`src/rtl/mem_port_arbiter_pkg.sv`:
```
// Shared definitions for mem_port_arbiter: bus widths, sequencer state and owner encodings.
package mem_port_arbiter_pkg;

   localparam int ASIZE = 32;
   localparam int DSIZE = 32;

   typedef enum logic [1:0] {
      ST_IDLE   = 2'd0,
      ST_LAUNCH = 2'd1,
      ST_WAIT   = 2'd2,
      ST_DONE   = 2'd3
   } state_t;

   typedef enum logic {
      OWNER_IF = 1'b0,
      OWNER_DM = 1'b1
   } owner_t;

endpackage

```
`src/rtl/mem_port_arbiter_if.sv`:
```
// Requester, memory and stall signals of mem_port_arbiter.
// The arbiter uses the slave modport; the requesters and memory model use master.
interface mem_port_arbiter_if;
   import mem_port_arbiter_pkg::*;

   logic             if_req;
   logic [ASIZE-1:0] if_addr;
   logic [DSIZE-1:0] if_rdata;
   logic             if_ack;

   logic             dm_req;
   logic             dm_we;
   logic [ASIZE-1:0] dm_addr;
   logic [DSIZE-1:0] dm_wdata;
   logic [DSIZE-1:0] dm_rdata;
   logic             dm_ack;

   logic             mem_en;
   logic             mem_we;
   logic [ASIZE-1:0] mem_addr;
   logic [DSIZE-1:0] mem_wdata;
   logic [DSIZE-1:0] mem_rdata;

   logic             stall_if;
   logic             stall_mem;

   modport master (
      output if_req, if_addr, dm_req, dm_we, dm_addr, dm_wdata, mem_rdata,
      input  if_rdata, if_ack, dm_rdata, dm_ack,
      input  mem_en, mem_we, mem_addr, mem_wdata, stall_if, stall_mem
   );

   modport slave (
      input  if_req, if_addr, dm_req, dm_we, dm_addr, dm_wdata, mem_rdata,
      output if_rdata, if_ack, dm_rdata, dm_ack,
      output mem_en, mem_we, mem_addr, mem_wdata, stall_if, stall_mem
   );

endinterface

```
`src/rtl/mem_port_arbiter_arb_pick.sv`:
```
// Combinational winner select between fetch and data requests.
// With ARB_RR_EN the port not granted last wins a tie; otherwise DM always wins ties.
module mem_port_arbiter_arb_pick
   import mem_port_arbiter_pkg::*;
(
   input  logic   if_req,
   input  logic   dm_req,
`ifdef ARB_RR_EN
   input  owner_t last_grant,
`endif
   output owner_t winner
);

   // Winner is only meaningful while at least one request is present.
   always_comb begin
      winner = OWNER_IF;
      if (if_req && dm_req) begin
`ifdef ARB_RR_EN
         if (last_grant == OWNER_DM) begin
            winner = OWNER_IF;
         end else begin
            winner = OWNER_DM;
         end
`else
         winner = OWNER_DM;
`endif
      end else if (dm_req) begin
         winner = OWNER_DM;
      end else begin
         winner = OWNER_IF;
      end
   end

endmodule

```
`src/rtl/mem_port_arbiter.sv`:
```
// Shares one single-port fixed-latency memory between IF and MEM through an IDLE/LAUNCH/WAIT/DONE sequencer.
// Build option ARB_RR_EN selects round-robin tie-breaking instead of DM-first priority.
module mem_port_arbiter
   import mem_port_arbiter_pkg::*;
#(
   parameter int unsigned MEM_LAT = 2
) (
   input logic               clk,
   input logic               rst,
   mem_port_arbiter_if.slave bus
);

   localparam logic [3:0] CNT_LOAD = 4'(MEM_LAT - 1);

   state_t           state_r;
   owner_t           owner_r;
   logic             we_r;
   logic [3:0]       cnt_r;
   logic             mem_en_r;
   logic             mem_we_r;
   logic [ASIZE-1:0] mem_addr_r;
   logic [DSIZE-1:0] mem_wdata_r;
   logic [DSIZE-1:0] if_rdata_r;
   logic [DSIZE-1:0] dm_rdata_r;
   logic             if_ack_r;
   logic             dm_ack_r;
   owner_t           pick_s;
   logic             any_req_s;

`ifdef ARB_RR_EN
   owner_t           last_grant_r;
`endif

   assign any_req_s = bus.if_req | bus.dm_req;

   mem_port_arbiter_arb_pick u_arb_pick (
      .if_req     (bus.if_req),
      .dm_req     (bus.dm_req),
`ifdef ARB_RR_EN
      .last_grant (last_grant_r),
`endif
      .winner     (pick_s)
   );

   // Transaction sequencer; every output is registered here.
   always_ff @(posedge clk or posedge rst) begin
      if (rst) begin
         state_r     <= ST_IDLE;
         owner_r     <= OWNER_IF;
         we_r        <= 1'b0;
         cnt_r       <= 4'd0;
         mem_en_r    <= 1'b0;
         mem_we_r    <= 1'b0;
         mem_addr_r  <= {ASIZE{1'b0}};
         mem_wdata_r <= {DSIZE{1'b0}};
         if_rdata_r  <= {DSIZE{1'b0}};
         dm_rdata_r  <= {DSIZE{1'b0}};
         if_ack_r    <= 1'b0;
         dm_ack_r    <= 1'b0;
`ifdef ARB_RR_EN
         last_grant_r <= OWNER_IF;
`endif
      end else begin
         case (state_r)
            ST_IDLE: begin
               if (any_req_s) begin
                  owner_r  <= pick_s;
                  mem_en_r <= 1'b1;
`ifdef ARB_RR_EN
                  last_grant_r <= pick_s;
`endif
                  if (pick_s == OWNER_DM) begin
                     we_r        <= bus.dm_we;
                     mem_we_r    <= bus.dm_we;
                     mem_addr_r  <= bus.dm_addr;
                     mem_wdata_r <= bus.dm_wdata;
                  end else begin
                     // Fetch is always a read; store data from the last write is kept.
                     we_r       <= 1'b0;
                     mem_we_r   <= 1'b0;
                     mem_addr_r <= bus.if_addr;
                  end
                  state_r <= ST_LAUNCH;
               end else begin
                  state_r <= ST_IDLE;
               end
            end
            ST_LAUNCH: begin
               mem_en_r <= 1'b0;
               mem_we_r <= 1'b0;
               cnt_r    <= CNT_LOAD;
               state_r  <= ST_WAIT;
            end
            ST_WAIT: begin
               if (cnt_r != 4'd0) begin
                  cnt_r <= cnt_r - 4'd1;
               end else begin
                  if (owner_r == OWNER_DM) begin
                     dm_ack_r <= 1'b1;
                     if (!we_r) begin
                        dm_rdata_r <= bus.mem_rdata;
                     end
                  end else begin
                     if_ack_r   <= 1'b1;
                     if_rdata_r <= bus.mem_rdata;
                  end
                  state_r <= ST_DONE;
               end
            end
            ST_DONE: begin
               if_ack_r <= 1'b0;
               dm_ack_r <= 1'b0;
               state_r  <= ST_IDLE;
            end
            default: begin
               mem_en_r <= 1'b0;
               mem_we_r <= 1'b0;
               if_ack_r <= 1'b0;
               dm_ack_r <= 1'b0;
               cnt_r    <= 4'd0;
               state_r  <= ST_IDLE;
            end
         endcase
      end
   end

   assign bus.mem_en    = mem_en_r;
   assign bus.mem_we    = mem_we_r;
   assign bus.mem_addr  = mem_addr_r;
   assign bus.mem_wdata = mem_wdata_r;
   assign bus.if_rdata  = if_rdata_r;
   assign bus.dm_rdata  = dm_rdata_r;
   assign bus.if_ack    = if_ack_r;
   assign bus.dm_ack    = dm_ack_r;

   // Stalls release in the ack cycle so the stage advances on the same edge the ack drops.
   assign bus.stall_if  = bus.if_req & ~if_ack_r;
   assign bus.stall_mem = bus.dm_req & ~dm_ack_r;

endmodule

```
`src/flat_wrapper.sv`:
```
// flat-port wrapper written by rule: the top's interface ports become plain ports
module mem_port_arbiter_flat import mem_port_arbiter_pkg::*;
#(
   parameter int unsigned MEM_LAT = 2
)
  (clk, rst, bus_if_req, bus_if_addr, bus_dm_req, bus_dm_we, bus_dm_addr, bus_dm_wdata, bus_mem_rdata, bus_if_rdata, bus_if_ack, bus_dm_rdata, bus_dm_ack, bus_mem_en, bus_mem_we, bus_mem_addr, bus_mem_wdata, bus_stall_if, bus_stall_mem);
  mem_port_arbiter_if bus_i ();
  input logic clk;
  input logic rst;
  input wire logic [$bits(bus_i.if_req)-1:0] bus_if_req;
  input wire logic [$bits(bus_i.if_addr)-1:0] bus_if_addr;
  input wire logic [$bits(bus_i.dm_req)-1:0] bus_dm_req;
  input wire logic [$bits(bus_i.dm_we)-1:0] bus_dm_we;
  input wire logic [$bits(bus_i.dm_addr)-1:0] bus_dm_addr;
  input wire logic [$bits(bus_i.dm_wdata)-1:0] bus_dm_wdata;
  input wire logic [$bits(bus_i.mem_rdata)-1:0] bus_mem_rdata;
  output wire logic [$bits(bus_i.if_rdata)-1:0] bus_if_rdata;
  output wire logic [$bits(bus_i.if_ack)-1:0] bus_if_ack;
  output wire logic [$bits(bus_i.dm_rdata)-1:0] bus_dm_rdata;
  output wire logic [$bits(bus_i.dm_ack)-1:0] bus_dm_ack;
  output wire logic [$bits(bus_i.mem_en)-1:0] bus_mem_en;
  output wire logic [$bits(bus_i.mem_we)-1:0] bus_mem_we;
  output wire logic [$bits(bus_i.mem_addr)-1:0] bus_mem_addr;
  output wire logic [$bits(bus_i.mem_wdata)-1:0] bus_mem_wdata;
  output wire logic [$bits(bus_i.stall_if)-1:0] bus_stall_if;
  output wire logic [$bits(bus_i.stall_mem)-1:0] bus_stall_mem;
  assign bus_i.if_req = bus_if_req;
  assign bus_i.if_addr = bus_if_addr;
  assign bus_i.dm_req = bus_dm_req;
  assign bus_i.dm_we = bus_dm_we;
  assign bus_i.dm_addr = bus_dm_addr;
  assign bus_i.dm_wdata = bus_dm_wdata;
  assign bus_i.mem_rdata = bus_mem_rdata;
  assign bus_if_rdata = bus_i.if_rdata;
  assign bus_if_ack = bus_i.if_ack;
  assign bus_dm_rdata = bus_i.dm_rdata;
  assign bus_dm_ack = bus_i.dm_ack;
  assign bus_mem_en = bus_i.mem_en;
  assign bus_mem_we = bus_i.mem_we;
  assign bus_mem_addr = bus_i.mem_addr;
  assign bus_mem_wdata = bus_i.mem_wdata;
  assign bus_stall_if = bus_i.stall_if;
  assign bus_stall_mem = bus_i.stall_mem;
  mem_port_arbiter #(.MEM_LAT(MEM_LAT)) u_core (.clk(clk), .rst(rst), .bus(bus_i));
endmodule
```
`config.mk`:
```
export PLATFORM = ihp-sg13g2
export DESIGN_NAME = mem_port_arbiter_flat
export DESIGN_NICKNAME = d
export VERILOG_FILES = /design/src/rtl/mem_port_arbiter_pkg.sv /design/src/rtl/mem_port_arbiter_if.sv /design/src/rtl/mem_port_arbiter_arb_pick.sv /design/src/rtl/mem_port_arbiter.sv /design/src/flat_wrapper.sv
export SDC_FILE = /design/constraint.sdc
export NUM_CORES = 1
export LEC_CHECK = 0
export ABC_AREA = 1
export ABC_CLOCK_PERIOD_IN_PS = 7900
export BUFFER_PORTS_ARGS = -buffer_cell sg13g2_buf_2
export CAP_MARGIN = 30
export CORE_MARGIN = 22
export CORE_UTILIZATION = 53
export DETAILED_ROUTE_END_ITERATION = 8
export HOLD_SLACK_MARGIN = 0.15
export PLACE_DENSITY = 0.88
export SETUP_SLACK_MARGIN = 0.02
export SYNTH_ARGS = -nofsm -noshare
export SYNTH_HDL_FRONTEND = slang
export SYNTH_SLANG_ARGS = --single-unit
```
`constraint.sdc`:
```
create_clock -name clk -period 7.9 [get_ports clk]
set_input_delay 0.395 -clock clk [delete_from_list [all_inputs] [get_ports clk]]
set_output_delay 0.395 -clock clk [all_outputs]
set_load 0.02 [all_outputs]
```
==> results of run 1 <==
[cell type report]
cell class                 instances  share of cell area, %
sequential                       140                   46.4
clock inverter                    12                  0.442
clock buffer                      49                   10.2
timing repair buffer             331                   19.5
multi-input combinational        331                   21.7
inverter                          47                   1.76
[cell families after synthesis]
family                    share of synthesized area (%)
AOI/OAI and AO/OA                                  12.2
muxes                                              5.39
DFF                                                63.7
xor gates and xnor gates                          0.270
and+or+nand+nor                                    11.9
buffers and inverters                              6.52
[cell usage after synthesis, drive strengths merged]
cell and number:
nor4 1, nor2 75, xnor2 2, mux2 32, inv 47, nor3 1, dfrbpq 140, nand3 5
nor2b 1, nand2 45, nand2b 33, o21ai 69, nand4 1, a21oi 66, buf 32
[worst max-delay path, cell delays in order, from the launching register on]
cell	delay [ns]
dfrbpq_1	0.22
nor2_2	0.09
nand3_1	0.19
nor2_2	0.20
buf_1	0.22
buf_1	0.19
buf_1	0.20
buf_1	0.23
nor2_1	0.09
a21oi_2	0.07
[through the flow]
step | power, mW | utilization [%] | hold slack (ns) | setup WS [ns]
4_1_cts | 3.23 | 74.4 | 0.197 | 6.06
3_3_place_gp | 2.32 | 66.5 | 0.277 | 6.06
6_report | 3.21 | 74.4 | 0.213 | 6.08
3_5_place_dp | 2.35 | 66.5 | 0.281 | 6.00
5_1_grt | 3.35 | 74.4 | 0.171 | 5.91
2_1_floorplan | 1.99 | - | 0.259 | 4.91
[worst paths after layout]
| check | to | slack [ns] | cells past startpoint |
|---|---|---|---|
| min reg2reg | u_core.bus.dm_rdata[24]$_DFFE_PP0P_ | 0.29 | 2 |
| min in group asynchronous | u_core.bus.dm_rdata[13]$_DFFE_PP0P_ | 0.30 | 2 |
| min | u_core.bus.if_rdata[12]$_DFFE_PP0P_ | 0.21 | 3 |
| max | u_core.bus.if_rdata[5]$_DFFE_PP0P_ | 6.08 | 9 |
| max in group asynchronous | u_core.bus.mem_wdata[11]$_DFFE_PP0P_ | 6.35 | 7 |
| max reg2reg | u_core.bus.if_rdata[5]$_DFFE_PP0P_ | 6.08 | 9 |
[sequential cells by signal, summed over array words and instances (netlist names), 2 cells and up]
| signal | count |
|---|---|
| u_core.state_r | 2 |
| u_core.bus.dm_rdata | 32 |
| u_core.bus.if_rdata | 32 |
| u_core.cnt_r | 4 |
| u_core.bus.mem_wdata | 32 |
| u_core.bus.mem_addr | 32 |
[layer usage]
layer   track usage, %  up-vias  wire, um
Metal2            24.8     2198     13900
Metal5               0        -         0
Metal4           0.277        0       440
Metal3            15.9       66     12000
Metal1               -     2624         -
[power by group]
| part | internal (mW) | total (mW) | switching (mW) |
|---|---|---|---|
| logic | 0.335 | 0.831 | 0.496 |
| clock network | 0.604 | 0.860 | 0.256 |
| registers | 1.40 | 1.52 | 0.120 |
| total | 2.34 | 3.21 | 0.871 |
==> impl_metrics.tcl, run 1 <==
set metrics [dict create \
    ctsHoldBuffers 0 \
    nWellTaps 0 \
    grt_pass1_vias 5135 \
    path_clk_slew_ns 0.02 \
    hold_path.class "input port to register" \
    pin_count 267 \
    die_w_um 187 \
    arrival_ns 2.06 \
    tightest_slew_ns 0.237 \
    areaGrowthSynthToFinish_pct 37.3 \
    grt_overflow 0 \
    power_leakage_nw 450 \
    path_class "register to register" \
    ant_nets 0 \
    cts_root_buf "buf_8" \
    synth.area.top_cells "dfrbpq_1 (64%), o21ai_1 (5.8%), mux2_1 (5.4%), nor2_1 (4.8%), a21oi_1 (4.1%)" \
    hold_viol_final 0 \
    synth_warnings 1 \
    post_cts_resized 0 \
    grt_max_degree 17 \
    cts_tree "built" \
    viasPerCell 5.37 \
    max-cap-violations 0 \
    clock_latency_ns 0.37 \
    n_antenna_cell 0 \
    r2r_start "u_core.cnt_r[0]$_DFFE_PP0P_" \
    routed_wirelength_um 26400 \
    seq_area_mm2 0.00686 \
    start_util_pct 54.2 \
    place_inst 849 \
    status "complete, but fails checks" \
    fin_area_mm2 0.0148 \
    hpwl_um 20400 \
    fin_setup_tns_ns 0 \
    multi_input_area_mm2 0.00320 \
    rsz0062_at_grt "no" \
    relSlewSlack_pct 90.5 \
    failed_checks "fanout limit" \
    postCtsSetupBuffers 0 \
    cts.sinks 140 \
    die_y_um 187 \
    cp-start-kind "register" \
    coreArea_mm2 0.0199 \
    syn_area_mm2 0.0108 \
    worst_clock_skew_ns 0.0193 \
    layout_commonest_cell "buf_2" \
    io_buffers 266 \
    yosysTopAreaCellShare_pct 63.7 \
    finalNonFillerCells 910 \
    yosysSeqAreaShare_pct 63.7 \
    required_ns 8.14 \
    fillers 822 \
    fin_nets 1033 \
    syn_inst 550 \
    synthesis.nets 683 \
    ys_types 22 \
    avgRoutedWirePerCell_um 29.0 \
    die_area_mm2 0.0348 \
    drv_fanout 1 \
    crit_start "u_core.cnt_r[0]$_DFFE_PP0P_" \
    vias 4888 \
    min_period_ns 1.82 \
    placed_cell_area_mm2 0.0132 \
    finalSetupViolations 0 \
    fmaxAchievable_mhz 548 \
    htreeDepth 5 \
    avgSynthCellArea_um2 19.6 \
    drt_pass1_iterations 4 \
    mostFrequentLayoutCells "buf_2 (266), dfrbpq_1 (140), nor2_1 (71), o21ai_1 (69), buf_1 (65)" \
    antenna_found_initial 0 \
    cts_buffers 49 \
    fp-row-count 37 \
    yosys_register_bits 140 \
    worst-path-max-fanout 8 \
    peakVddDrop_mv 2.51 \
    end_kind "register" \
    cts_buffer_depth 3 \
    synth_area_leader_cell "dfrbpq_1" \
    min_from "bus_mem_rdata[12]" \
    layout-drive-gt1-share_pct 37.4 \
    grt_use_total_pct 9.96 \
    grt_pass1_wl_um 37900 \
    place.gp.congestion 0.617 \
    remaining_drc_errors 0 \
    drtIter0Drc 240 \
    drv_slew 0 \
    power_density_mw_per_mm2 217 \
    min_period_over_period_pct 23.1 \
]
(Power assumes the default switching activity.)
==> inputs of run 2 (changes only) <==
Settings changed: ABC_CLOCK_PERIOD_IN_PS 7900 to 1500, CORE_UTILIZATION 53 to 44, PLACE_DENSITY 0.88 to 0.77.
Clock period 7.9 ns to 1.5 ns, I/O delays scaled along.
==> run 2 against run 1 <==
  * The run still ends with fanout limit unresolved
  * Register-to-register slack lost 5.8 ns
  * Cell count grew 17%
  * Hold slack gained 0.055 ns
  * Largest power group unchanged
  * Total power grew to 5.4 times the previous value
  * Non-clock buffer count grew 156
  * Global-route usage grew 0.51 points
  * Largest cell class unchanged
  * Wire length grew 21%
  * Critical endpoint is now u_core.bus.mem_addr[1]$_DFFE_PP0P_
  * Utilization shrank 3.1 points
==> impl_metrics.tcl, run 2 (synthesis results as in run 1) <==
set metrics [dict create \
    rsz0062_at_grt "no" \
    cp-start-kind "input port" \
    mostFrequentLayoutCells "buf_2 (276), dfrbpq_1 (140), dlygate4sd3_1 (137), nor2_1 (71), buf_1 (71)" \
    cts_tree "built" \
    grt_overflow 0 \
    drv_fanout 1 \
    grt_pass1_vias 6092 \
    place.gp.congestion 0.627 \
    fin_nets 1189 \
    peakVddDrop_mv 13.4 \
    cts_root_buf "buf_8" \
    pin_count 267 \
    min_period_over_period_pct 93.8 \
    layout_commonest_cell "buf_2" \
    fin_area_mm2 0.0172 \
    relSlewSlack_pct 89.2 \
    die_y_um 200 \
    routed_wirelength_um 31900 \
    tightest_slew_ns 0.272 \
    viasPerCell 5.46 \
    die_w_um 200 \
    power.internal_mw 12.7 \
    fin_hold_ws_ns 0.268 \
    arrival_ns 1.65 \
    coreArea_mm2 0.0242 \
    htreeDepth 5 \
    worst_clock_skew_ns 0.00854 \
    report.power.total_mw 17.4 \
    die_area_mm2 0.0402 \
    wl_metal3_um 14400 \
    start_util_pct 44.5 \
    max-cap-violations 0 \
    grt_pass1_wl_um 46200 \
    antenna_found_initial 0 \
    status "complete, but fails checks" \
    hpwl_um 20900 \
    areaGrowthSynthToFinish_pct 60.0 \
    swShare_pct 27.3 \
    hold_viol_final 0 \
    required_ns 1.74 \
    drt_pass1_iterations 4 \
    placed_cell_area_mm2 0.0134 \
    end_kind "register" \
    grt_max_degree 17 \
    drv_slew 0 \
    wl_metal4_um 1090 \
    p_comb_share_pct 27.6 \
    hold_path.class "input port to register" \
    fillers 959 \
    path_class "input port to register" \
    cts.sinks 140 \
    pwr-share-clk_pct 26.0 \
    cts_buffers 49 \
    worst-path-max-fanout 8 \
    vias 5824 \
    grt_use_total_pct 10.5 \
    path_clk_slew_ns 0.02 \
    n_antenna_cell 0 \
    finalSetupViolations 0 \
    nWellTaps 0 \
    failed_checks "fanout limit" \
    power_density_mw_per_mm2 1010 \
    clock_latency_ns 0.37 \
    cts_buffer_depth 3 \
    remaining_drc_errors 0 \
    fin_setup_tns_ns 0 \
    power.switching_mw 4.75 \
    power_leakage_nw 630 \
    fp-row-count 41 \
    wl_metal2_um 16300 \
    avgRoutedWirePerCell_um 29.9 \
    ant_nets 0 \
    pwr-share-seq_pct 46.4 \
    drtIter0Drc 349 \
    io_buffers 266 \
    fmaxAchievable_mhz 711 \
    min_period_ns 1.41 \
    layout-drive-gt1-share_pct 33.2 \
]
[run 2: routing by layer]
layer / global-route usage, % / part of all wire (%)
Metal2: 26.2 / 51
Metal3: 16.5 / 45
Metal4: 0.270 / 3.4
Metal5: 0 / 0
[run 2: metrics by stage]
| step | instances | setup WS (ns) | util (%) |
|---|---|---|---|
| after floorplan | 550 | 0.568 | - |
| after global placement | 867 | 0.281 | 55.5 |
| after detailed placement | 868 | 0.212 | 55.5 |
| after CTS | 1066 | 0.129 | 71.2 |
| after global routing | 1066 | 0.0411 | 71.2 |
| final | 1066 | 0.0930 | 71.2 |
[run 2: cell type report]
cell class                      instances  area [um2]  area share (%)
Clock inverter                         12        65.3           0.379
Inverter                               47         265            1.54
Timing Repair Buffer                  487        5330            30.9
Sequential cell                       140        6860            39.8
Multi-Input combinational cell        331        3200            18.6
Clock buffer                           49        1500            8.73
[run 2: final timing paths]
check                                                            end  depth (start not counted)  slack, ns                                start
worst max-delay path              u_core.bus.mem_addr[1]$_DFFE_PP0P_                          9       0.09                           bus_dm_req
worst min-delay path            u_core.bus.mem_wdata[17]$_DFFE_PP0P_                          3       0.27                     bus_dm_wdata[17]
worst max register to register   u_core.bus.if_rdata[11]$_DFFE_PP0P_                          7       0.24          u_core.cnt_r[0]$_DFFE_PP0P_
worst min register to register   u_core.bus.dm_rdata[13]$_DFFE_PP0P_                          2       0.29  u_core.bus.dm_rdata[13]$_DFFE_PP0P_
max in group asynchronous        u_core.bus.if_rdata[31]$_DFFE_PP0P_                          6       0.52                                  rst
min in group asynchronous        u_core.bus.mem_wdata[7]$_DFFE_PP0P_                          4       0.45                                  rst
[run 2: what timing repair did]
action                                 CTS  global route
setup buffers                            0             0
hold buffers                           137             0
resized for setup                        0             2
setup endpoints to repair                0             6
endpoints found under the hold margin  146             0
[run 2: power groups by stage]
stage | sequential [mW] | clock, mW | combinational [mW]
2_1_floorplan | 8.84 | 0 | 1.58
5_1_grt | 8.20 | 4.75 | 5.18
6_report | 8.07 | 4.53 | 4.80
3_5_place_dp | 8.03 | 0 | 4.42
3_3_place_gp | 8.01 | 0 | 4.32
4_1_cts | 8.03 | 4.55 | 4.71
[run 2: worst max-delay path, stage by stage]
cell and delay [ns]:
dlygate4sd3_1 0.36, buf_2 0.09, inv_1 0.11, buf_1 0.20, buf_2 0.18, nand2b_1 0.09
o21ai_1 0.07, dlygate4sd3_1 0.40, a21oi_1 0.07
